The PDK used here is IHP SG13G2 with a modified .lib file: the timing, capacitance and power values were changed, while the .lef, .gds and wire RC files are unchanged. All results below are for the modified .lib, and differ from what the original PDK gives.

==> config.mk <==
export PLATFORM = ihp-sg13g2
export DESIGN_NAME = apb_initiator_flat
export DESIGN_NICKNAME = d
export VERILOG_FILES = /design/src/rtl/apb_initiator_pkg.sv /design/src/rtl/apb_if.sv /design/src/rtl/apb_initiator_wdog.sv /design/src/rtl/apb_initiator.sv /design/src/flat_wrapper.sv
export SDC_FILE = /design/constraint.sdc
export NUM_CORES = 1
export LEC_CHECK = 0
export BUFFER_PORTS_ARGS = -buffer_cell sg13g2_buf_4
export CAP_MARGIN = 20
export CELL_PAD_IN_SITES_DETAIL_PLACEMENT = 0
export CELL_PAD_IN_SITES_GLOBAL_PLACEMENT = 1
export CORE_MARGIN = 18
export CORE_UTILIZATION = 39
export CTS_CLUSTER_DIAMETER = 200
export DETAILED_ROUTE_END_ITERATION = 10
export GPL_ROUTABILITY_DRIVEN = 0
export LIB_FILES = /design/modified/sg13g2_stdcell_typ_1p20V_25C.lib
export PLACE_DENSITY = 0.84
export SYNTH_ARGS = -nofsm -noshare
export SYNTH_HDL_FRONTEND = slang
export SYNTH_HIERARCHICAL = 1
export SYNTH_SLANG_ARGS = --single-unit
==> constraint.sdc <==
create_clock -name clk -period 1.4 [get_ports clk]
set_clock_uncertainty 0.15 [all_clocks]
set_input_delay 0.28 -clock clk [delete_from_list [all_inputs] [get_ports clk]]
set_output_delay 0.28 -clock clk [all_outputs]
set_load 0.05 [all_outputs]
==> src/rtl/apb_initiator_pkg.sv <==
// Shared types and constants for the APB initiator and its watchdog.
package apb_initiator_pkg;

  // Byte address and data word carried on the APB bus.
  typedef logic [31:0] apbAddrSt;
  typedef logic [31:0] apbDataSt;

  // Transfer sequencing: idle, APB SETUP phase, APB ACCESS phase, response held.
  typedef enum logic [1:0] {
    IDLE   = 2'd0,
    SETUP  = 2'd1,
    ACCESS = 2'd2,
    RESP   = 2'd3
  } apbInitStateT;

  // Request as captured at acceptance.
  typedef struct packed {
    logic     write;
    apbAddrSt addr;
    apbDataSt wdata;
  } apbInitReqSt;

  // Response as presented on the response channel.
  typedef struct packed {
    apbDataSt rdata;
    logic     err;
  } apbInitRspSt;

  // Read data returned when a transfer is abandoned by the watchdog.
  localparam apbDataSt APB_INIT_TIMEOUT_DATA = 32'hDEAD_DEAD;

  // Only word-aligned addresses are put on the bus.
  function automatic logic apb_init_aligned(input apbAddrSt addr);
    return addr[1:0] == 2'b00;
  endfunction

endpackage

==> src/rtl/apb_if.sv <==
// APB bus bundle between the initiator (src) and the register responders (dst).
interface apb_if;
  import apb_initiator_pkg::*;

  apbAddrSt paddr;
  apbDataSt pwdata;
  logic     pwrite;
  logic     psel;
  logic     penable;
  apbDataSt prdata;
  logic     pready;
  logic     pslverr;

  modport src (
    output paddr, pwdata, pwrite, psel, penable,
    input  prdata, pready, pslverr
  );

  modport dst (
    input  paddr, pwdata, pwrite, psel, penable,
    output prdata, pready, pslverr
  );
endinterface

==> src/rtl/apb_initiator_wdog.sv <==
// ACCESS-phase watchdog: counts ACCESS cycles without pready and flags expiry
// on the cycle where the count reaches TIMEOUT-1 with pready still low.
// Only instantiated when APB_INITIATOR_TIMEOUT_EN is defined.
module apb_initiator_wdog #(
  parameter int TIMEOUT = 16
) (
  input  logic clk_i,
  input  logic rst_n_i,
  input  logic start_i,   // high in SETUP: counter clears on entry to ACCESS
  input  logic active_i,  // high in ACCESS
  input  logic pready_i,
  output logic expired_o
);

  localparam logic [7:0] LAST = 8'(TIMEOUT - 1);

  logic [7:0] cnt_q;
  logic [7:0] cnt_d;

  // Next count: clear before ACCESS, advance on every stalled ACCESS cycle.
  always_comb begin
    cnt_d = cnt_q;
    if (start_i) begin
      cnt_d = 8'd0;
    end else if (active_i && !pready_i) begin
      cnt_d = cnt_q + 8'd1;
    end
  end

  // Count register.
  always_ff @(posedge clk_i or negedge rst_n_i) begin
    if (!rst_n_i) begin
      cnt_q <= 8'd0;
    end else begin
      cnt_q <= cnt_d;
    end
  end

  // pready in the same cycle takes precedence, so expiry requires it low.
  assign expired_o = active_i && !pready_i && (cnt_q == LAST);

endmodule

==> src/rtl/apb_initiator.sv <==
// APB initiator: turns one valid/ready register request into one APB transfer
// (SETUP then ACCESS) and returns read data / error on a valid/ready response.
// Misaligned requests are answered with an error without touching the bus.
// Optional ACCESS timeout: define APB_INITIATOR_TIMEOUT_EN.
//
// Handshakes: a request transfers on a cycle where req_valid && req_ready;
// a response transfers on a cycle where rsp_valid && rsp_ready. rsp_valid,
// rsp_rdata and rsp_err stay stable from assertion until that transfer.
module apb_initiator
  import apb_initiator_pkg::*;
#(
  parameter int TIMEOUT = 16
) (
  input  logic         clk,
  input  logic         rst_n,
  apb_if.src           apbReg,
  input  logic         req_valid,
  output logic         req_ready,
  input  logic         req_write,
  input  logic [31:0]  req_addr,
  input  logic [31:0]  req_wdata,
  output logic         rsp_valid,
  input  logic         rsp_ready,
  output logic [31:0]  rsp_rdata,
  output logic         rsp_err,
  output apbInitStateT dbg_state_o
);

  apbInitStateT state_q, state_d;
  apbInitReqSt  req_q, req_d;
  apbInitRspSt  rsp_q, rsp_d;
  logic         live_q;   // low only in the first cycle after reset, keeps req_ready at 0 in reset
  logic         expired;

`ifdef APB_INITIATOR_TIMEOUT_EN
  apb_initiator_wdog #(
    .TIMEOUT (TIMEOUT)
  ) u_wdog (
    .clk_i     (clk),
    .rst_n_i   (rst_n),
    .start_i   (state_q == SETUP),
    .active_i  (state_q == ACCESS),
    .pready_i  (apbReg.pready),
    .expired_o (expired)
  );
`else
  // Without the watchdog ACCESS waits for pready indefinitely; TIMEOUT has no effect.
  logic unused_timeout;
  assign unused_timeout = (TIMEOUT > 0);
  assign expired        = 1'b0;
`endif

  // Next-state, capture and response logic.
  always_comb begin
    state_d   = state_q;
    req_d     = req_q;
    rsp_d     = rsp_q;
    req_ready = 1'b0;
    case (state_q)
      IDLE: begin
        req_ready = live_q;
        if (req_valid && live_q) begin
          req_d.write = req_write;
          req_d.addr  = req_addr;
          req_d.wdata = req_wdata;
          if (!apb_init_aligned(req_addr)) begin
            rsp_d.rdata = '0;
            rsp_d.err   = 1'b1;
            state_d     = RESP;
          end else begin
            state_d = SETUP;
          end
        end
      end
      SETUP: begin
        state_d = ACCESS;
      end
      ACCESS: begin
        if (apbReg.pready) begin
          rsp_d.rdata = req_q.write ? '0 : apbReg.prdata;
          rsp_d.err   = apbReg.pslverr;
          state_d     = RESP;
        end else if (expired) begin
          rsp_d.rdata = APB_INIT_TIMEOUT_DATA;
          rsp_d.err   = 1'b1;
          state_d     = RESP;
        end
      end
      RESP: begin
        if (rsp_ready) begin
          state_d = IDLE;
        end
      end
      default: begin
        state_d = IDLE;
      end
    endcase
  end

  // State, captured request and response registers.
  always_ff @(posedge clk or negedge rst_n) begin
    if (!rst_n) begin
      state_q <= IDLE;
      req_q   <= '0;
      rsp_q   <= '0;
      live_q  <= 1'b0;
    end else begin
      state_q <= state_d;
      req_q   <= req_d;
      rsp_q   <= rsp_d;
      live_q  <= 1'b1;
    end
  end

  // Bus strobes decode from state so an asynchronous reset drops them at once.
  assign apbReg.psel    = (state_q == SETUP) || (state_q == ACCESS);
  assign apbReg.penable = (state_q == ACCESS);
  assign apbReg.paddr   = req_q.addr;
  assign apbReg.pwdata  = req_q.wdata;
  assign apbReg.pwrite  = req_q.write;

  assign rsp_valid   = (state_q == RESP);
  assign rsp_rdata   = rsp_q.rdata;
  assign rsp_err     = rsp_q.err;
  assign dbg_state_o = state_q;

endmodule

==> src/flat_wrapper.sv <==
// flat-port wrapper written by rule: the top's interface ports become plain ports
module apb_initiator_flat import apb_initiator_pkg::*;
#(
  parameter int TIMEOUT = 16
)
  (clk, rst_n, req_valid, req_ready, req_write, req_addr, req_wdata, rsp_valid, rsp_ready, rsp_rdata, rsp_err, dbg_state_o, apbReg_paddr, apbReg_pwdata, apbReg_pwrite, apbReg_psel, apbReg_penable, apbReg_prdata, apbReg_pready, apbReg_pslverr);
  apb_if apbReg_i ();
  input  logic clk;
  input  logic rst_n;
  input  logic req_valid;
  output logic req_ready;
  input  logic req_write;
  input  logic [31:0] req_addr;
  input  logic [31:0] req_wdata;
  output logic rsp_valid;
  input  logic rsp_ready;
  output logic [31:0] rsp_rdata;
  output logic rsp_err;
  output apbInitStateT dbg_state_o;
  output wire logic [$bits(apbReg_i.paddr)-1:0] apbReg_paddr;
  output wire logic [$bits(apbReg_i.pwdata)-1:0] apbReg_pwdata;
  output wire logic [$bits(apbReg_i.pwrite)-1:0] apbReg_pwrite;
  output wire logic [$bits(apbReg_i.psel)-1:0] apbReg_psel;
  output wire logic [$bits(apbReg_i.penable)-1:0] apbReg_penable;
  input wire logic [$bits(apbReg_i.prdata)-1:0] apbReg_prdata;
  input wire logic [$bits(apbReg_i.pready)-1:0] apbReg_pready;
  input wire logic [$bits(apbReg_i.pslverr)-1:0] apbReg_pslverr;
  assign apbReg_paddr = apbReg_i.paddr;
  assign apbReg_pwdata = apbReg_i.pwdata;
  assign apbReg_pwrite = apbReg_i.pwrite;
  assign apbReg_psel = apbReg_i.psel;
  assign apbReg_penable = apbReg_i.penable;
  assign apbReg_i.prdata = apbReg_prdata;
  assign apbReg_i.pready = apbReg_pready;
  assign apbReg_i.pslverr = apbReg_pslverr;
  apb_initiator #(.TIMEOUT(TIMEOUT)) u_core (.clk(clk), .rst_n(rst_n), .apbReg(apbReg_i), .req_valid(req_valid), .req_ready(req_ready), .req_write(req_write), .req_addr(req_addr), .req_wdata(req_wdata), .rsp_valid(rsp_valid), .rsp_ready(rsp_ready), .rsp_rdata(rsp_rdata), .rsp_err(rsp_err), .dbg_state_o(dbg_state_o));
endmodule
==> ihp-sg13g2_excerpts/config.mk <==
# Some lines of ihp-sg13g2/config.mk
# A value set with ?= is a default, which the design's own settings replace.
export DONT_USE_CELLS += \
sg13g2_lgcp_1 \
sg13g2_sighold \
sg13g2_slgcp_1 \
sg13g2_dfrbp_2
export CORE_MARGIN ?= 17.5
export PLACE_DENSITY ?= 0.65
export MIN_ROUTING_LAYER    ?= Metal2
export MAX_ROUTING_LAYER    ?= Metal5
==> ihp-sg13g2_excerpts/tech.lef <==
# Some lines of ihp-sg13g2/lef/sg13g2_tech.lef
LAYER Metal1
  TYPE ROUTING ;
  DIRECTION HORIZONTAL ;
  PITCH 0.42 ;
  WIDTH 0.16 ;
END Metal1
LAYER Metal2
  TYPE ROUTING ;
  DIRECTION VERTICAL ;
  PITCH 0.48 ;
  WIDTH 0.20 ;
END Metal2
LAYER Metal3
  TYPE ROUTING ;
  DIRECTION HORIZONTAL ;
  PITCH 0.42 ;
  WIDTH 0.20 ;
END Metal3
LAYER Metal4
  TYPE ROUTING ;
  DIRECTION VERTICAL ;
  PITCH 0.48 ;
  WIDTH 0.20 ;
END Metal4
LAYER Metal5
  TYPE ROUTING ;
  DIRECTION HORIZONTAL ;
  PITCH 0.42 ;
  WIDTH 0.20 ;
END Metal5
# Some lines of ihp-sg13g2/lef/sg13g2_stdcell.lef
SITE CoreSite
  CLASS CORE ;
  SIZE 0.48 BY 3.78 ;
END CoreSite
==> ihp-sg13g2_excerpts/setRC.tcl <==
# Some lines of ihp-sg13g2/setRC.tcl
# kohm/um and pF/um, for estimates until the routed wires are extracted.
set_layer_rc -layer Metal2 -resistance 2.53519E-03 -capacitance 1.69121E-04
set_layer_rc -layer Metal3 -resistance 1.54329E-03 -capacitance 1.82832E-04
set_layer_rc -layer Metal4 -resistance 6.31424E-04 -capacitance 1.66454E-04
set_layer_rc -layer Metal5 -resistance 6.84051E-04 -capacitance 8.57431E-05
set_wire_rc -signal -resistance 2.07259E-03 -capacitance 1.73072E-04
set_wire_rc -clock -resistance 2.48603E-03 -capacitance 1.44812E-04
==> ihp-sg13g2_excerpts/modified/cells.lib <==
/* modified .lib (not the original values) */
/* An excerpt, not the whole library; the values are the modified ones that the flow read. It holds,
   for a selection of cell families, the type with the most total area after synthesis of run 1.
   Some cells of the worst setup path after layout of run 1 are included. Delay tables are given for
   some arcs of that path, cut to the rows and columns near its slews and loads. The other tables
   are samples, cut to their first index points. Other cells, attributes and tables are omitted. */
/* /design/modified/sg13g2_stdcell_typ_1p20V_25C.lib (modified) */
library (sg13g2_stdcell_typ_1p20V_25C) {
  delay_model : table_lookup;
  capacitive_load_unit (1,pf);
  leakage_power_unit : "1pW";
  time_unit : "1ns";
  voltage_unit : "1V";
  nom_voltage : 1.2;
  power_lut_template (POWER_7x7ds1) {
    variable_1 : input_transition_time;
    variable_2 : total_output_net_capacitance;
  }
  lu_table_template (TIMING_DELAY_7x7ds1) {
    variable_1 : input_net_transition;
    variable_2 : total_output_net_capacitance;
  }
  power_lut_template (passive_POWER_7x1ds1) {
    variable_1 : input_transition_time;
  }
  cell (sg13g2_a21oi_1) {
    area : 9.072;
    cell_leakage_power : 153.399;
    pin (Y) {
      direction : "output";
      function : "!((A1*A2)+B1)";
      timing () {
        related_pin : "A1";
        timing_sense : negative_unate;
        timing_type : combinational;
        cell_rise (TIMING_DELAY_7x7ds1) {
          index_1 ("0.0186, 0.0966");
          index_2 ("0.001, 0.0234, 0.039");
          values ( \
            "0.0417501, 0.159046, 0.239175", \
            "0.0646565, 0.187934, 0.268441" \
          );
        }
      }
    }
    pin (A1) {
      direction : "input";
      capacitance : 0.00331531;
    }
    pin (A2) {
      direction : "input";
      capacitance : 0.00335444;
    }
    pin (B1) {
      direction : "input";
      capacitance : 0.00316612;
    }
  }
  cell (sg13g2_and2_2) {
    area : 10.8864;
    cell_leakage_power : 182.978;
    pin (X) {
      direction : "output";
      function : "(A*B)";
    }
    pin (A) {
      direction : "input";
      capacitance : 0.0027925;
    }
    pin (B) {
      direction : "input";
      capacitance : 0.00280854;
    }
  }
  cell (sg13g2_and3_1) {
    area : 12.7008;
    pin (X) {
      direction : "output";
      function : "(A*B*C)";
      timing () {
        related_pin : "C";
        timing_sense : positive_unate;
        timing_type : combinational;
        cell_rise (TIMING_DELAY_7x7ds1) {
          index_1 ("0.0966, 0.174");
          index_2 ("0.0234, 0.039, 0.0648, 0.108");
          values ( \
            "0.174729, 0.211696, 0.271986, 0.372356", \
            "0.193408, 0.230587, 0.290931, 0.391441" \
          );
        }
      }
    }
    pin (A) {
      direction : "input";
      capacitance : 0.00278929;
    }
    pin (B) {
      direction : "input";
      capacitance : 0.00276585;
    }
    pin (C) {
      direction : "input";
      capacitance : 0.00277473;
    }
  }
  cell (sg13g2_buf_16) {
    area : 45.36;
    cell_leakage_power : 1856.42;
    pin (X) {
      direction : "output";
      function : "A";
    }
    pin (A) {
      direction : "input";
      capacitance : 0.0199484;
    }
  }
  cell (sg13g2_buf_4) {
    area : 14.5152;
    pin (X) {
      direction : "output";
      function : "A";
      timing () {
        related_pin : "A";
        timing_sense : positive_unate;
        timing_type : combinational;
        cell_rise (TIMING_DELAY_7x7ds1) {
          index_1 ("0.0186, 0.0966, 0.174");
          index_2 ("0.001, 0.0936, 0.156");
          values ( \
            "0.0651937, 0.134754, 0.175254", \
            "0.103557, 0.174206, 0.214495", \
            "0.130703, 0.203627, 0.243761" \
          );
        }
      }
    }
    pin (A) {
      direction : "input";
      capacitance : 0.00433152;
    }
  }
  cell (sg13g2_dfrbpq_1) {
    area : 48.9888;
    cell_leakage_power : 857.667;
    pin (Q) {
      direction : "output";
      function : "IQ";
      timing () {
        related_pin : "CLK";
        timing_sense : non_unate;
        timing_type : rising_edge;
        cell_rise (TIMING_DELAY_7x7ds1) {
          index_1 ("0.0186, 0.0966");
          index_2 ("0.001, 0.0234");
          values ( \
            "0.148496, 0.210478", \
            "0.184189, 0.246717" \
          );
        }
      }
    }
    pin (CLK) {
      direction : "input";
      capacitance : 0.00276968;
      internal_power () {
        rise_power (passive_POWER_7x1ds1) {
          index_1 ("0.0186, 0.0966");
          values ( \
            "0.0132562, 0.0127926" \
          );
        }
      }
    }
    pin (D) {
      direction : "input";
      capacitance : 0.00141962;
    }
    pin (RESET_B) {
      direction : "input";
      capacitance : 0.00508666;
    }
    ff (IQ,IQN) {
      clear : "RESET_B'";
      clocked_on : "CLK";
      next_state : "D";
    }
  }
  cell (sg13g2_dlygate4sd3_1) {
    area : 16.3296;
    pin (X) {
      direction : "output";
      function : "A";
      timing () {
        related_pin : "A";
        timing_sense : positive_unate;
        timing_type : combinational;
        cell_rise (TIMING_DELAY_7x7ds1) {
          index_1 ("0.0186, 0.0966");
          index_2 ("0.001, 0.0234");
          values ( \
            "0.317447, 0.389119", \
            "0.354815, 0.426522" \
          );
        }
      }
    }
    pin (A) {
      direction : "input";
      capacitance : 0.00175705;
    }
  }
  cell (sg13g2_inv_1) {
    area : 5.4432;
    cell_leakage_power : 59.223;
    pin (Y) {
      direction : "output";
      function : "!(A)";
      timing () {
        related_pin : "A";
        timing_sense : negative_unate;
        timing_type : combinational;
        cell_rise (TIMING_DELAY_7x7ds1) {
          index_1 ("0.0186, 0.0966, 0.174");
          index_2 ("0.001, 0.0234, 0.039");
          values ( \
            "0.013984, 0.0577299, 0.0871332", \
            "0.0270867, 0.0866177, 0.117193", \
            "0.0336323, 0.1095, 0.143641" \
          );
        }
      }
    }
    pin (A) {
      direction : "input";
      capacitance : 0.00260938;
    }
  }
  cell (sg13g2_mux2_1) {
    area : 18.144;
    cell_leakage_power : 214.315;
    pin (X) {
      direction : "output";
      function : "(!S*A0)+(S*A1)";
      timing () {
        related_pin : "A0";
        timing_sense : positive_unate;
        timing_type : combinational;
        cell_rise (TIMING_DELAY_7x7ds1) {
          index_1 ("0.0186, 0.0966, 0.174");
          index_2 ("0.001, 0.0234, 0.039");
          values ( \
            "0.0575442, 0.108982, 0.141314", \
            "0.0834113, 0.135091, 0.167494", \
            "0.101014, 0.153344, 0.185851" \
          );
        }
      }
      internal_power () {
        related_pin : "S";
        rise_power (POWER_7x7ds1) {
          index_1 ("0.0186, 0.0966, 0.174");
          index_2 ("0.001, 0.0234");
          values ( \
            "0.008986, 0.0093628", \
            "0.00889558, 0.00925326", \
            "0.00886469, 0.00915228" \
          );
        }
      }
    }
    pin (A0) {
      direction : "input";
      capacitance : 0.00342008;
    }
    pin (A1) {
      direction : "input";
      capacitance : 0.00354807;
    }
    pin (S) {
      direction : "input";
      capacitance : 0.00621188;
    }
  }
  cell (sg13g2_nand4_1) {
    area : 10.8864;
    cell_leakage_power : 93.4032;
    pin (Y) {
      direction : "output";
      function : "!(A*B*C*D)";
      timing () {
        related_pin : "A";
        timing_sense : negative_unate;
        timing_type : combinational;
        cell_rise (TIMING_DELAY_7x7ds1) {
          index_1 ("0.0186, 0.0966, 0.174");
          index_2 ("0.001, 0.0234");
          values ( \
            "0.0209859, 0.0698793", \
            "0.0404445, 0.103178", \
            "0.0501051, 0.129733" \
          );
        }
      }
      internal_power () {
        related_pin : "D";
        rise_power (POWER_7x7ds1) {
          index_1 ("0.0186, 0.0966, 0.174");
          index_2 ("0.001, 0.0234");
          values ( \
            "0.0028481, 0.00280235", \
            "0.00260136, 0.00270083", \
            "0.00262898, 0.00263291" \
          );
        }
      }
    }
    pin (A) {
      direction : "input";
      capacitance : 0.0039046;
    }
    pin (B) {
      direction : "input";
      capacitance : 0.00409406;
    }
    pin (C) {
      direction : "input";
      capacitance : 0.00411954;
    }
    pin (D) {
      direction : "input";
      capacitance : 0.0040791;
    }
  }
  cell (sg13g2_nor2b_1) {
    area : 9.072;
    cell_leakage_power : 190.177;
    pin (Y) {
      direction : "output";
      function : "!(A+!B_N)";
      timing () {
        related_pin : "A";
        timing_sense : negative_unate;
        timing_type : combinational;
        cell_rise (TIMING_DELAY_7x7ds1) {
          index_1 ("0.0186, 0.0966, 0.174");
          index_2 ("0.001, 0.0234");
          values ( \
            "0.0275512, 0.131109", \
            "0.0454382, 0.158621", \
            "0.0550807, 0.184706" \
          );
        }
      }
    }
    pin (A) {
      direction : "input";
      capacitance : 0.00292348;
    }
    pin (B_N) {
      direction : "input";
      capacitance : 0.00226593;
    }
  }
  cell (sg13g2_o21ai_1) {
    area : 9.072;
    cell_leakage_power : 112.71;
    pin (Y) {
      direction : "output";
      function : "!((A1+A2)*B1)";
      timing () {
        related_pin : "A1";
        timing_sense : negative_unate;
        timing_type : combinational;
        cell_fall (TIMING_DELAY_7x7ds1) {
          index_1 ("0.0966, 0.174, 0.3294");
          index_2 ("0.001, 0.0234, 0.039");
          values ( \
            "0.0563734, 0.135947, 0.186136", \
            "0.0692122, 0.158849, 0.211021", \
            "0.0858319, 0.196003, 0.254062" \
          );
        }
      }
    }
    pin (A1) {
      direction : "input";
      capacitance : 0.00377614;
    }
    pin (A2) {
      direction : "input";
      capacitance : 0.00374147;
    }
    pin (B1) {
      direction : "input";
      capacitance : 0.00359479;
    }
  }
  cell (sg13g2_or2_1) {
    area : 9.072;
    cell_leakage_power : 151.661;
    pin (X) {
      direction : "output";
      function : "(A+B)";
      timing () {
        related_pin : "A";
        timing_sense : positive_unate;
        timing_type : combinational;
        cell_rise (TIMING_DELAY_7x7ds1) {
          index_1 ("0.0186, 0.0966, 0.174");
          index_2 ("0.001, 0.0234, 0.039");
          values ( \
            "0.0552394, 0.119894, 0.162459", \
            "0.0916598, 0.156827, 0.199444", \
            "0.115147, 0.181167, 0.223743" \
          );
        }
      }
    }
    pin (A) {
      direction : "input";
      capacitance : 0.00264156;
    }
    pin (B) {
      direction : "input";
      capacitance : 0.00245792;
    }
  }
  cell (sg13g2_tiehi) {
    area : 7.2576;
    cell_leakage_power : 97.551;
    pin (L_HI) {
      direction : "output";
      function : "1";
    }
  }
  cell (sg13g2_xor2_1) {
    area : 14.5152;
    cell_leakage_power : 192.21;
    pin (X) {
      direction : "output";
      function : "(A^B)";
      timing () {
        related_pin : "A";
        timing_sense : non_unate;
        timing_type : combinational;
        cell_rise (TIMING_DELAY_7x7ds1) {
          index_1 ("0.0186, 0.0966");
          index_2 ("0.001, 0.0234");
          values ( \
            "0.0522663, 0.169694", \
            "0.0777322, 0.199153" \
          );
        }
      }
    }
    pin (A) {
      direction : "input";
      capacitance : 0.00700923;
    }
    pin (B) {
      direction : "input";
      capacitance : 0.00626544;
    }
  }
}
The following results are with the modified .lib, not the original.
* After elaboration in Yosys (flattened, before gate mapping)
Cells that the tools add are included.
Storage, ports and cells: output and inout port bits 104, bits of input ports 103, register bits after elaboration 101
Cells by class: muxes and demuxes 11, reductions and logical operators 8, equal/unequal tests 7
Operators with widths (count):
- 33-bit two-way mux | 3
- 33-bit case mux with 2 select lines | 1
- 32-bit two-way mux | 1
- 2-bit two-way mux | 4
- 2-bit case mux with 4 select lines | 1
- 2-bit by 1-bit != test with 1-bit output (second input constant) | 3
- 2-bit == test (second input constant) | 2
- 2-bit logical NOT | 2
- 4-bit AND reduction | 1
- 3-bit AND reduction | 1
- 2-bit by 1-bit == test with 1-bit output (second input constant) | 1
- 2-bit != test (second input constant) | 1
- 2-bit AND reduction | 1
- 2-bit nonzero test | 1
- 1-bit logical AND | 1
- 1-bit logical OR | 1
- 1-bit two-way mux | 1

* Longest topological paths before layout
Gate-level depths: netlist of run 1.
word-level depth 4, gate-level depth with buffers 6, mapped depth without buffers 3

* Worst setup path after synthesis of run 1
No wires, ideal clock.
path kind reg-to-output, start register u_core.state_q[1] (netlist: u_core/dbg_state_o[1]), end output apbReg_psel, path slack 226 ps, arrival 744 ps, buffers on the path 0, cell stages (with the launch flop) 2, required time 970 ps, cells stage by stage dfrbpq_1 > xor2_1
On the way: word-level cells in the longest chain between the ends 2, elaborated cells on any way between the ends 3
RTL lines:
- from (decl) | line apb_initiator.sv:29 | apbInitStateT state_q, state_d;
- from (signal assigned) | line apb_initiator.sv:108 | state_q <= state_d;
- 2-bit by 1-bit == test with 1-bit output or 2-bit == test (tied branches) | line apb_initiator.sv:116 | assign apbReg.psel = (state_q == SETUP) || (state_q == ACCESS);
- 1-bit logical OR * | line apb_initiator.sv:116
- to (decl) | line flat_wrapper.sv:23 | output wire logic [$bits(apbReg_i.psel)-1:0] apbReg_psel;
Every way passes the cells marked *; elsewhere a longest branch is shown, timed or not.

* Final worst setup path of run 1
start input req_addr[0], end register u_core.rsp_q (netlist bit u_core/rsp_rdata[25])
On the way: word-level cells in the longest chain between the ends 3
RTL lines:
- from (decl) | line flat_wrapper.sv:13 | input logic [31:0] req_addr;
- 2-bit logical NOT | line apb_initiator_pkg.sv:34 | return addr[1:0] == 2'b00;
- 2-bit != test (no source line)
- 4-bit AND reduction (no source line)
- to (signal assigned) | line apb_initiator.sv:110 | rsp_q <= rsp_d;
- to (decl) | line apb_initiator.sv:31 | apbInitRspSt rsp_q, rsp_d;
No other way between the ends. A chain may end at the register's enable or synchronous reset.

* Use of the excerpt's cells after synthesis of run 1
Instances and area:
- dfrbpq_1 | count 101, area 4947.9 sq um
- mux2_1 | count 60, area 1088.6 sq um
- nand4_1 | count 32, area 348.4 sq um
- o21ai_1 | count 32, area 290.3 sq um
- buf_16 | count 6, area 272.2 sq um
- buf_4 | count 7, area 101.6 sq um
- nor2b_1 | count 3, area 27.2 sq um
- and2_2 | count 2, area 21.8 sq um
- a21oi_1 | count 2, area 18.1 sq um
- or2_1 | count 2, area 18.1 sq um
- xor2_1 | count 1, area 14.5 sq um
- and3_1 | count 1, area 12.7 sq um
- tiehi | count 1, area 7.3 sq um
- inv_1 | count 1, area 5.4 sq um
- types not in the excerpt (11) | count 60, area 564.2 sq um
- all cells | count 311, area 7738.4 sq um

* Cell delays on the worst setup path of the routed design of run 1
With extracted wires. A load is pins plus wire; the timer also models wire resistance, so a delay can differ from the table's value at that load.
Launch: path kind input-to-reg, arrival at the input port 0.2800 ns
Arcs:
- dlygate4sd3_1 | arc A -> X, edges rise -> rise, input wire delay 0.0002 ns, input slew 0.0003 ns, load capacitance 0.0136 pF, cell delay 0.3489 ns, output arrival 0.6291 ns
- buf_4 | arc A -> X, edges rise -> rise, input wire delay 0.0002 ns, input slew 0.0679 ns, load capacitance 0.0111 pF, cell delay 0.0971 ns, output arrival 0.7264 ns
- or2_1 | arc A -> X, edges rise -> rise, input wire delay 0.0001 ns, input slew 0.0279 ns, load capacitance 0.0228 pF, cell delay 0.1222 ns, output arrival 0.8487 ns
- and3_1 | arc C -> X, edges rise -> rise, input wire delay 0.0007 ns, input slew 0.0975 ns, load capacitance 0.0452 pF, cell delay 0.2254 ns, output arrival 1.0748 ns
- buf_1 | arc A -> X, edges rise -> rise, input wire delay 0.0015 ns, input slew 0.1612 ns, load capacitance 0.0435 pF, cell delay 0.2050 ns, output arrival 1.2813 ns
- o21ai_1 | arc A1 -> Y, edges rise -> fall, input wire delay 0.0006 ns, input slew 0.1678 ns, load capacitance 0.0035 pF, cell delay 0.0782 ns, output arrival 1.3602 ns
At the end point: arrival 1.3602 ns, required time 1.4190 ns, path slack 0.0588 ns

The following results are with the modified .lib, not the original.
==> results by group, run 1 <==
Global routing
  – Total congestion overflow: 0
  – Initial antenna violation count: 0
  – GRT Util Overall: 0.0855
  – First-pass GRT wire length: 29,700 um
  – Largest net degree at the start of global routing: 17
  – Vias in the first global route: 3,974

Placement
  – # port buffers: 206
  – Detailed placement HPWL: 15,200 um
  – Post-Place Setup Slack: 0.0762 ns

Cells and area
  – Diode count: 0
  – Synth-to-layout area growth: 69.6%
  – Filler instances: 814
  – NumNets Final: 760
  – Share of cells above drive strength 1: 0.395

Detailed routing
  – Routed vias: 3,548
  – DRT iter0 DRCs: 194
  – Avg WL per Cell: 30.3 um
  – Vias/cell: 5.33
  – Metal2 wire length: 11,000 um
  – Residual DRC: 0
  – Metal4 Wirelength: 105 um
  – Final ANT Viol Nets: 0
  – Uppermost layer routed: Metal5
  – Routed wl Metal3: 9090 um
  – Drt total wl: 20,200 um
  – Pre-antenna DRT Iters: 4

Synthesis
  – Post-Syn Nets: 414
  – Post-Synthesis Cells: 311
  – Seq/Total Area, Yosys: 0.639
  – FF+latch count, synth: 101
  – Synthesized area: 7740 sq um
  – Synth Warn #: 4
  – Post-Synthesis Mean Instance Area: 24.9 sq um
  – Post-synth cell types: 25

CTS
  – CTS Sinks: 101
  – Htree depth: 4
  – CTS Buffer Depth: 2
  – Clock Latency Late Sink: 0.28 ns
  – Post-CTS setup buffers: 0
  – Clk slew on worst S/H paths: 0.03 ns
  – CTS tree: done
  – CTS Buf Count: 17
  – Root buf cell: buf_8

Min path
  – Hold path startpoint: req_addr[9]
  – Hold endpoint: u_core/apbReg.paddr[9]
  – Worst hold path depth: 2
  – HP Class: in2reg

Setup path
  – Reg2reg setup slack: 0.18 ns
  – RR Startpoint: u_core/dbg_state_o[0]
  – Req. time, crit path: 1.42 ns
  – R2r worst-path depth: 5
  – Cell Chain, Critical Path: dlygate4sd3_1, buf_4, or2_1, and3_1, buf_1, o21ai_1
  – Slowest cell delay on critical path: 0.35 ns
  – Critical path fanouts, max: 8
  – CP max-delay cell: dlygate4sd3_1
  – Startpoint Class: primary input
  – Worst r2r dst: u_core/apbReg.pwdata[10]
  – Data arrival, critical path: 1.36 ns
  – Crit Path Category: in2reg
  – CP endpoint kind: register

Floorplan
  – Tap cells: 0
  – Die X: 177 um
  – Top Ports: 207
  – DIE AREA: 31,300 sq um
  – FP Rows: 37
  – Die Ht: 177 um
  – Core area: 19,600 sq um
  – Starting density of the core: 0.395

STA
  – Tmin final: 1.34 ns
  – Unrepaired setup endpoints after global routing: no
  – Worst setup margin: 0.0588 ns
  – Max-slew headroom: 0.918
  – Slew at the pin with the worst max-slew slack: 0.205 ns
  – Setup violators final: 0
  – Final Hold Viols: 0
  – Max Slew Vio Count: 0
  – F_max: 746 MHz
  – Final cycle utilization of the critical path: 0.958
  – Max-fanout violation count: 1
  – Setup TNS: 0 ns

Pwr
  – Maximum VDD drop: 25.6 mV
  – Static leakage: 882 nW
  – Pwr dens: 1330 nW/um^2

Status
  – Failing checks: max-fanout violations
  – Status: complete, but fails checks

Flow run
  – Max-cap violations: 0
## layout by cell type (no fill, tap or decap)
| master | Yosys | routed |
|---|---|---|
| and3_1 | 1 | 1 |
| mux2_1 | 60 | 60 |
| nand3b_1 | 2 | 2 |
| a22oi_1 | 1 | 1 |
| buf_8 | 2 | 5 |
| a21oi_1 | 2 | 2 |
| mux2_2 | 5 | 5 |
| nor2_2 | 1 | 1 |
| nor2_1 | 1 | 1 |
| buf_16 | 6 | 16 |
| nand2_1 | 34 | 34 |
| and2_2 | 2 | 2 |
| buf_1 | 6 | 32 |
| dfrbpq_1 | 101 | 101 |
| buf_2 | 5 | 21 |
| nand4_1 | 32 | 32 |
| or2_1 | 2 | 2 |
| dlygate4sd3_1 | 0 | 95 |
| nor2b_2 | 0 | 1 |
| nor2b_1 | 3 | 2 |
| and2_1 | 2 | 2 |
| buf_4 | 7 | 212 |
| o21ai_1 | 32 | 32 |
| nand3_1 | 1 | 1 |
| xor2_1 | 1 | 1 |
| tiehi | 1 | 1 |
| inv_1 | 1 | 1 |
## worst max-delay path by stage
stage,to,start
after floorplan,apbReg_psel,u_core/dbg_state_o[1]
after global placement,u_core/apbReg.paddr[20],req_valid
after detailed placement,u_core/rsp_rdata[1],u_core/dbg_state_o[1]
after CTS,apbReg_psel,u_core/dbg_state_o[1]
after global routing,u_core/rsp_rdata[31],req_addr[0]
final,u_core/rsp_rdata[25],req_addr[0]
## sequential cells by signal, summed over array words and instances, names as in the netlist
signal / cells
u_core/apbReg.pwdata: 32
u_core/live_q: 1
u_core/rsp_err: 1
u_core/rsp_rdata: 32
u_core/apbReg.paddr: 32
u_core/apbReg.pwrite: 1
u_core/dbg_state_o: 2
## logic make-up after synthesis
logic type             Yosys count  synth area share
XOR/XNOR                         1           0.00188
multiplexers                    65             0.154
flip-flops                     101             0.639
buffers and inverters           27            0.0666
AND/OR/NAND/NOR                 81            0.0964
other                            1          0.000938
AO/OA/AOI/OAI                   35            0.0413
## area by class of cell
type / count / area (sq um) / share of cell area
repair buffers: 353 / 5050 / 0.384
tie cells: 1 / 7.26 / 0.000553
multi-input cells: 182 / 2270 / 0.173
inverters: 1 / 5.44 / 0.000415
clock buffers: 28 / 849 / 0.0647
flip-flops and latches: 101 / 4950 / 0.377
## stage by stage
| stage | power, W | cell area, sq um | cells | util | hold slack (ns) |
|---|---|---|---|---|---|
| after floorplan | 0.0108 | 7740 | 311 | - | 0.188 |
| after global placement | 0.0136 | 10700 | 542 | 0.547 | 0.109 |
| after detailed placement | 0.0137 | 10700 | 543 | 0.547 | 0.112 |
| after CTS | 0.0175 | 13000 | 661 | 0.665 | 0.000293 |
| after global routing | 0.0180 | 13100 | 666 | 0.670 | 0.000325 |
| final | 0.0175 | 13100 | 666 | 0.670 | 0.0156 |
## what timing repair did
action | CTS | global route
pin swaps | 0 | 0
endpoints found under the hold margin | 90 | 5
hold buffers | 90 | 5
endpoints found under the setup margin | 1 | 1
gates resized for setup | 1 | 1
## critical path: cells and delay by family
kind	cells	cell delay, ns
AOI/OAI and AO/OA	1	0.08
buffers and inverters	3	0.66
and+or+nand+nor	2	0.35
## synthesized netlist by cell type
master    instances  area share
dfrbpq_1        101        0.64
mux2_1           60        0.14
nand2_1          34       0.032
nand4_1          32       0.045
o21ai_1          32       0.038
buf_4             7       0.013
buf_1             6      0.0056
buf_16            6       0.035
buf_2             5      0.0059
mux2_2            5       0.013
nor2b_1           3      0.0035
a21oi_1           2      0.0023
and2_1            2      0.0023
and2_2            2      0.0028
buf_8             2      0.0061
nand3b_1          2      0.0033
or2_1             2      0.0023
a22oi_1           1      0.0014
and3_1            1      0.0016
inv_1             1     0.00070
nand3_1           1      0.0012
nor2_1            1     0.00094
nor2_2            1      0.0014
tiehi             1     0.00094
xor2_1            1      0.0019
## power breakdown
group          total [W]  switching (W)  internal [W]
registers        0.00742       0.000597       0.00682
logic            0.00646        0.00338       0.00308
clock network    0.00360       0.000906       0.00270
total             0.0175        0.00488        0.0126
## routing by layer
layer | GRT usage | vias up
Metal1 | - | 1885
Metal3 | 0.138 | 24
Metal5 | 0 | -
Metal2 | 0.212 | 1637
Metal4 | 0 | 2
Power figures use the tool's default switching activity.
==> run 2: changes to the inputs <==
==> constraint.sdc (replaced) <==
create_clock -name clk -period 1.4 [get_ports clk]
set_clock_uncertainty 0.15 [all_clocks]
set_input_delay 0.28 -clock clk [delete_from_list [all_inputs] [get_ports clk]]
set_output_delay 0.28 -clock clk [all_outputs]
set_load 0.01 [all_outputs]
The following results are with the modified .lib, not the original.
==> run 2 against run 1 <==
Against the previous run: critical endpoint is now apbReg_penable; register-to-register slack improved by 0.06 ns; first-iteration DRC count shrank 44%; die area stayed put; fmax grew 1.8%; highest routed layer is now Metal4; the run still ends with max-fanout violations unresolved; count of clock-buffer cells in the layout stayed put; critical path type is now reg2out; largest cell class unchanged; non-clock buffer count up 5; critical path depth fell by 3.
==> results by group, run 2 (synthesized netlist as in run 1, its figures left out) <==
STA
  – Setup violators final: 0
  – Max-slew headroom: 0.911
  – Final Hold Viols: 0
  – Hold Slack: 0.0187 ns
  – Setup TNS: 0 ns
  – Worst setup margin: 0.0825 ns
  – Slew at the pin with the worst max-slew slack: 0.224 ns
  – Unrepaired setup endpoints after global routing: no
  – Final cycle utilization of the critical path: 0.941
  – Tmin final: 1.32 ns
  – F_max: 759 MHz
  – Max Slew Vio Count: 0
  – Max-fanout violation count: 1

Setup path
  – CP max-delay cell: dfrbpq_2
  – R2r worst-path depth: 5
  – Req. time, crit path: 0.97 ns
  – Buf/Inv on CP: 2
  – Critical path fanouts, max: 8
  – Crit Path Category: reg2out
  – Largest delay share family, worst path: buffers and inverters
  – Data arrival, critical path: 0.89 ns
  – RR Startpoint: u_core/dbg_state_o[0]
  – CP startpoint: u_core/dbg_state_o[1]
  – Startpoint Class: register
  – Cell Chain, Critical Path: nor2b_1, buf_2, buf_4
  – Reg2reg setup slack: 0.24 ns
  – Worst r2r dst: u_core/apbReg.paddr[27]
  – CP endpoint kind: primary output
  – Slowest cell delay on critical path: 0.24 ns

Pwr
  – Sw Share: 0.195
  – Maximum VDD drop: 8.22 mV
  – Register share of total power: 0.479
  – Total Power: 0.0155 W
  – Combinational share of power: 0.288
  – Sw Pwr: 0.00303 W
  – Static leakage: 873 nW
  – Int Pwr: 0.0125 W
  – Pwr dens: 1180 nW/um^2
  – Clk pwr share: 0.233

Cells and area
  – Most frequent cells in the layout: buf_4, dfrbpq_1, dlygate4sd3_1
  – Diode count: 0
  – Area of the multi-input gates: 2270 sq um
  – Area occupied by registers: 4950 sq um
  – Synth-to-layout area growth: 70.4%
  – Filler instances: 820
  – Commonest non-fill, non-tap cell in the layout: buf_4
  – NumNets Final: 765
  – Non-Filler Instances: 671
  – Share of cells above drive strength 1: 0.383

CTS
  – CTS Buf Count: 17
  – CTS Sinks: 101
  – Post-CTS setup buffers: 0
  – Root buf cell: buf_8
  – Htree depth: 4
  – CTS tree: done
  – Clk slew on worst S/H paths: 0.03 ns
  – CTS Buffer Depth: 2
  – Clock Latency Late Sink: 0.29 ns

Global routing
  – Largest net degree at the start of global routing: 17
  – GRT Util Overall: 0.0886
  – Total congestion overflow: 0
  – Initial antenna violation count: 0
  – First-pass GRT wire length: 30,400 um
  – Vias in the first global route: 4,005

Detailed routing
  – Routed vias: 3,596
  – DRT iter0 DRCs: 109
  – Pre-antenna DRT Iters: 4
  – Residual DRC: 0
  – Avg WL per Cell: 30.7 um
  – Final ANT Viol Nets: 0
  – Vias/cell: 5.36
  – Drt total wl: 20,600 um

Floorplan
  – Die Ht: 177 um
  – Tap cells: 0
  – DIE AREA: 31,300 sq um
  – Top Ports: 207
  – Core area: 19,600 sq um
  – FP Rows: 37
  – Starting density of the core: 0.395
  – Die X: 177 um

Min path
  – Worst hold path depth: 3
  – HP Class: in2reg
  – Hold path startpoint: apbReg_pslverr
  – Hold endpoint: u_core/rsp_err

Placement
  – # port buffers: 206
  – Placed cell count: 547
  – Detailed placement HPWL: 15,200 um
  – Post-Place Setup Slack: 0.143 ns

Status
  – Failing checks: max-fanout violations
  – Status: complete, but fails checks

Flow run
  – Max-cap violations: 0
## run 2: cell types whose count changed in the layout (fill, tap and decap cells not counted), sizes merged
cell,change
buf,+4
dlygate4sd3,+1
## run 2: worst max path at each step
stage	cells past startpoint	end
final	3	apbReg_penable
after global routing	3	apbReg_penable
after CTS	3	apbReg_penable
after detailed placement	6	u_core/apbReg.paddr[27]
after floorplan	5	u_core/apbReg.paddr[0]
after global placement	6	u_core/apbReg.pwdata[17]
## run 2: final cells by class
class | count | share of cell area
Inverter | 1 | 0.000413
Tie cell | 1 | 0.000550
Clock buffer | 28 | 0.0644
Multi-Input combinational cell | 182 | 0.172
Timing Repair Buffer | 358 | 0.387
Sequential cell | 101 | 0.375
## run 2: routing by layer
layer   routed length [um]  up-vias  GRT usage
Metal4                  84        0          0
Metal2               11200     1668      0.223
Metal1                   -     1900          -
Metal5                   0        -          0
Metal3                9350       28      0.141
## run 2: tightest hold or removal path, stage by stage
cell and delay (ns):
buf_4 0.05, nor2_1 0.06, a21oi_1 0.03
## run 2: power by group through the flow
stage	logic (W)	clock network, W	registers [W]
finish	0.00448	0.00362	0.00744
global route	0.00473	0.00380	0.00755
CTS	0.00446	0.00367	0.00742
detailed placement	0.00423	0	0.00744
global placement	0.00417	0	0.00742
floorplan	0.00136	0	0.00750
## run 2: through the flow
| stage | area (sq um) | util |
|---|---|---|
| global placement | 10800 | 0.549 |
| floorplan | 7740 | - |
| detailed placement | 10800 | 0.549 |
| global route | 13200 | 0.673 |
| CTS | 13200 | 0.671 |
| finish | 13200 | 0.673 |
## run 2: what timing repair did
| item | in CTS | in global routing |
|---|---|---|
| setup endpoints to repair | 1 | 0 |
| gates resized for setup | 1 | 0 |
| hold buffers | 94 | 2 |
| hold endpoints to repair | 93 | 2 |
==> run 3: changes to the inputs <==
--- a/config.mk
+++ b/config.mk
@@ -15,7 +15,7 @@
 export DETAILED_ROUTE_END_ITERATION = 10
 export GPL_ROUTABILITY_DRIVEN = 0
 export LIB_FILES = /design/modified/sg13g2_stdcell_typ_1p20V_25C.lib
-export PLACE_DENSITY = 0.84
+export PLACE_DENSITY_LB_ADDON = 0.08
 export SYNTH_ARGS = -nofsm -noshare
 export SYNTH_HDL_FRONTEND = slang
 export SYNTH_HIERARCHICAL = 1
The following results are with the modified .lib, not the original.
==> run 3 against run 2 <==
Against the previous run: the run still ends with max-fanout violations unresolved; fmax rose by 2.7%; combinational power barely moved; critical path type unchanged; clock power barely moved; total power fell by 0.59%; die area did not move; global-route usage fell by 0.33 points; first-iteration DRC count rose by 37%.
==> results by group, run 3 (synthesized netlist as in run 1, its figures left out) <==
Status
  – Status: complete, but fails checks
  – Failing checks: max-fanout violations

Placement
  – Placed cell count: 546
  – # port buffers: 206
  – Detailed placement HPWL: 15,100 um

Setup path
  – CP startpoint: u_core/dbg_state_o[1]
  – Worst r2r dst: u_core/apbReg.paddr[15]
  – Data arrival, critical path: 0.85 ns
  – R2r worst-path depth: 4
  – Startpoint Class: register
  – Reg2reg setup slack: 0.22 ns
  – Crit Path Category: reg2out
  – Req. time, crit path: 0.97 ns
  – RR Startpoint: u_core/dbg_state_o[0]
  – CP endpoint kind: primary output
  – CP Capture Point: apbReg_penable
  – Critical path fanouts, max: 8

STA
  – Tmin final: 1.28 ns
  – Max-fanout violation count: 1
  – Setup TNS: 0 ns
  – Setup violators final: 0
  – Max-slew headroom: 0.889
  – F_max: 779 MHz
  – Unrepaired setup endpoints after global routing: no
  – Final Hold Viols: 0
  – Slew at the pin with the worst max-slew slack: 0.279 ns
  – Max Slew Vio Count: 0
  – Final cycle utilization of the critical path: 0.917

Flow run
  – Max-cap violations: 0

Cells and area
  – Commonest non-fill, non-tap cell in the layout: buf_4
  – Share of cells above drive strength 1: 0.389
  – Non-Filler Instances: 668
  – NumNets Final: 762
  – Final core occ: 0.671
  – Diode count: 0
  – Synth-to-layout area growth: 69.9%
  – Most frequent cells in the layout: buf_4, dfrbpq_1, dlygate4sd3_1

Pwr
  – Clk pwr share: 0.234
  – Int Pwr: 0.0125 W
  – Register share of total power: 0.478
  – Combinational share of power: 0.288
  – Static leakage: 861 nW
  – Sw Pwr: 0.00296 W
  – Pwr dens: 1170 nW/um^2
  – Sw Share: 0.191
  – Maximum VDD drop: 22.2 mV

Detailed routing
  – Avg WL per Cell: 29.4 um
  – Residual DRC: 0
  – DRT iter0 DRCs: 149
  – Pre-antenna DRT Iters: 4
  – Routed vias: 3,597
  – Drt total wl: 19,700 um
  – Vias/cell: 5.38
  – Final ANT Viol Nets: 0

Floorplan
  – Die Ht: 177 um
  – Die X: 177 um
  – DIE AREA: 31,300 sq um
  – Top Ports: 207
  – Core area: 19,600 sq um
  – Starting density of the core: 0.395
  – FP Rows: 37
  – Tap cells: 0

Global routing
  – First-pass GRT wire length: 29,500 um
  – Vias in the first global route: 3,993
  – Largest net degree at the start of global routing: 17
  – Total congestion overflow: 0
  – Initial antenna violation count: 0
  – GRT Util Overall: 0.0853

CTS
  – CTS tree: done
  – CTS Buffer Depth: 2
  – Root buf cell: buf_8
  – Clk slew on worst S/H paths: 0.03 ns
  – Htree depth: 4
  – CTS Buf Count: 17
  – Clock Latency Late Sink: 0.28 ns
  – CTS Sinks: 101

Min path
  – HP Class: in2reg
## run 3: cell types whose count changed in the layout (fill, tap and decap cells not counted), sizes merged
cell | previous run | this run
dlygate4sd3 | 96 | 94
buf | 290 | 289
## run 3: worst max-delay path, stage by stage, from the launching register on
cell and delay (ns):
dfrbpq_2 0.22, nor2b_1 0.09, buf_2 0.13, buf_4 0.11
## run 3: final cells by class
type / instances / area (sq um)
tie: 1 / 7.26
fill: 866 / 6460
timing repair buffer: 355 / 5070
multi-input combinational: 182 / 2270
inverter: 1 / 5.44
sequential: 101 / 4950
clock buffer: 28 / 849
## run 3: power by group through the flow
stage / logic, W / registers [W] / clock network (W)
finish: 0.00445 / 0.00738 / 0.00361
global route: 0.00471 / 0.00749 / 0.00379
CTS: 0.00448 / 0.00739 / 0.00366
detailed placement: 0.00424 / 0.00742 / 0
global placement: 0.00420 / 0.00740 / 0
floorplan: 0.00136 / 0.00750 / 0
## run 3: layer usage
metal | wire length, um | GRT usage | vias up
Metal1 | - | - | 1894
Metal2 | 11100 | 0.220 | 1668
Metal3 | 8470 | 0.131 | 35
Metal4 | 121 | 0 | 0
Metal5 | 0 | 0 | -
## run 3: how the worst min path moves through the flow
stage / endpoint / startpoint / slack (ns) / depth (start not counted)
CTS: u_core/apbReg.pwdata[31] / req_wdata[31] / 0.002 / 2
floorplan: u_core/rsp_rdata[0] / u_core/rsp_rdata[0] / 0.12 / 2
global route: u_core/apbReg.pwdata[31] / req_wdata[31] / 0.007 / 2
global placement: u_core/rsp_rdata[18] / u_core/rsp_rdata[18] / 0.11 / 2
detailed placement: u_core/rsp_rdata[18] / u_core/rsp_rdata[18] / 0.11 / 2
finish: u_core/apbReg.pwdata[31] / req_wdata[31] / 0.01 / 2
## run 3: timing repair
| item | 4_1_cts | 5_1_grt |
|---|---|---|
| hold buffers | 94 | 0 |
| endpoints found under the hold margin | 94 | 0 |
| resized for setup | 0 | 1 |
| setup buffers | 0 | 0 |
| setup endpoints to repair | 0 | 1 |
## run 3: per-stage QoR
step / total power, W / worst slack (ns) / hold WS [ns] / area (sq um)
5_1_grt: 0.0160 / 0.0554 / 0.00688 / 13100
3_3_place_gp: 0.0116 / 0.151 / 0.109 / 10800
6_report: 0.0154 / 0.117 / 0.0120 / 13100
3_5_place_dp: 0.0117 / 0.122 / 0.111 / 10800
2_1_floorplan: 0.00887 / 0.377 / 0.118 / 7740
4_1_cts: 0.0155 / 0.0489 / 0.00171 / 13100
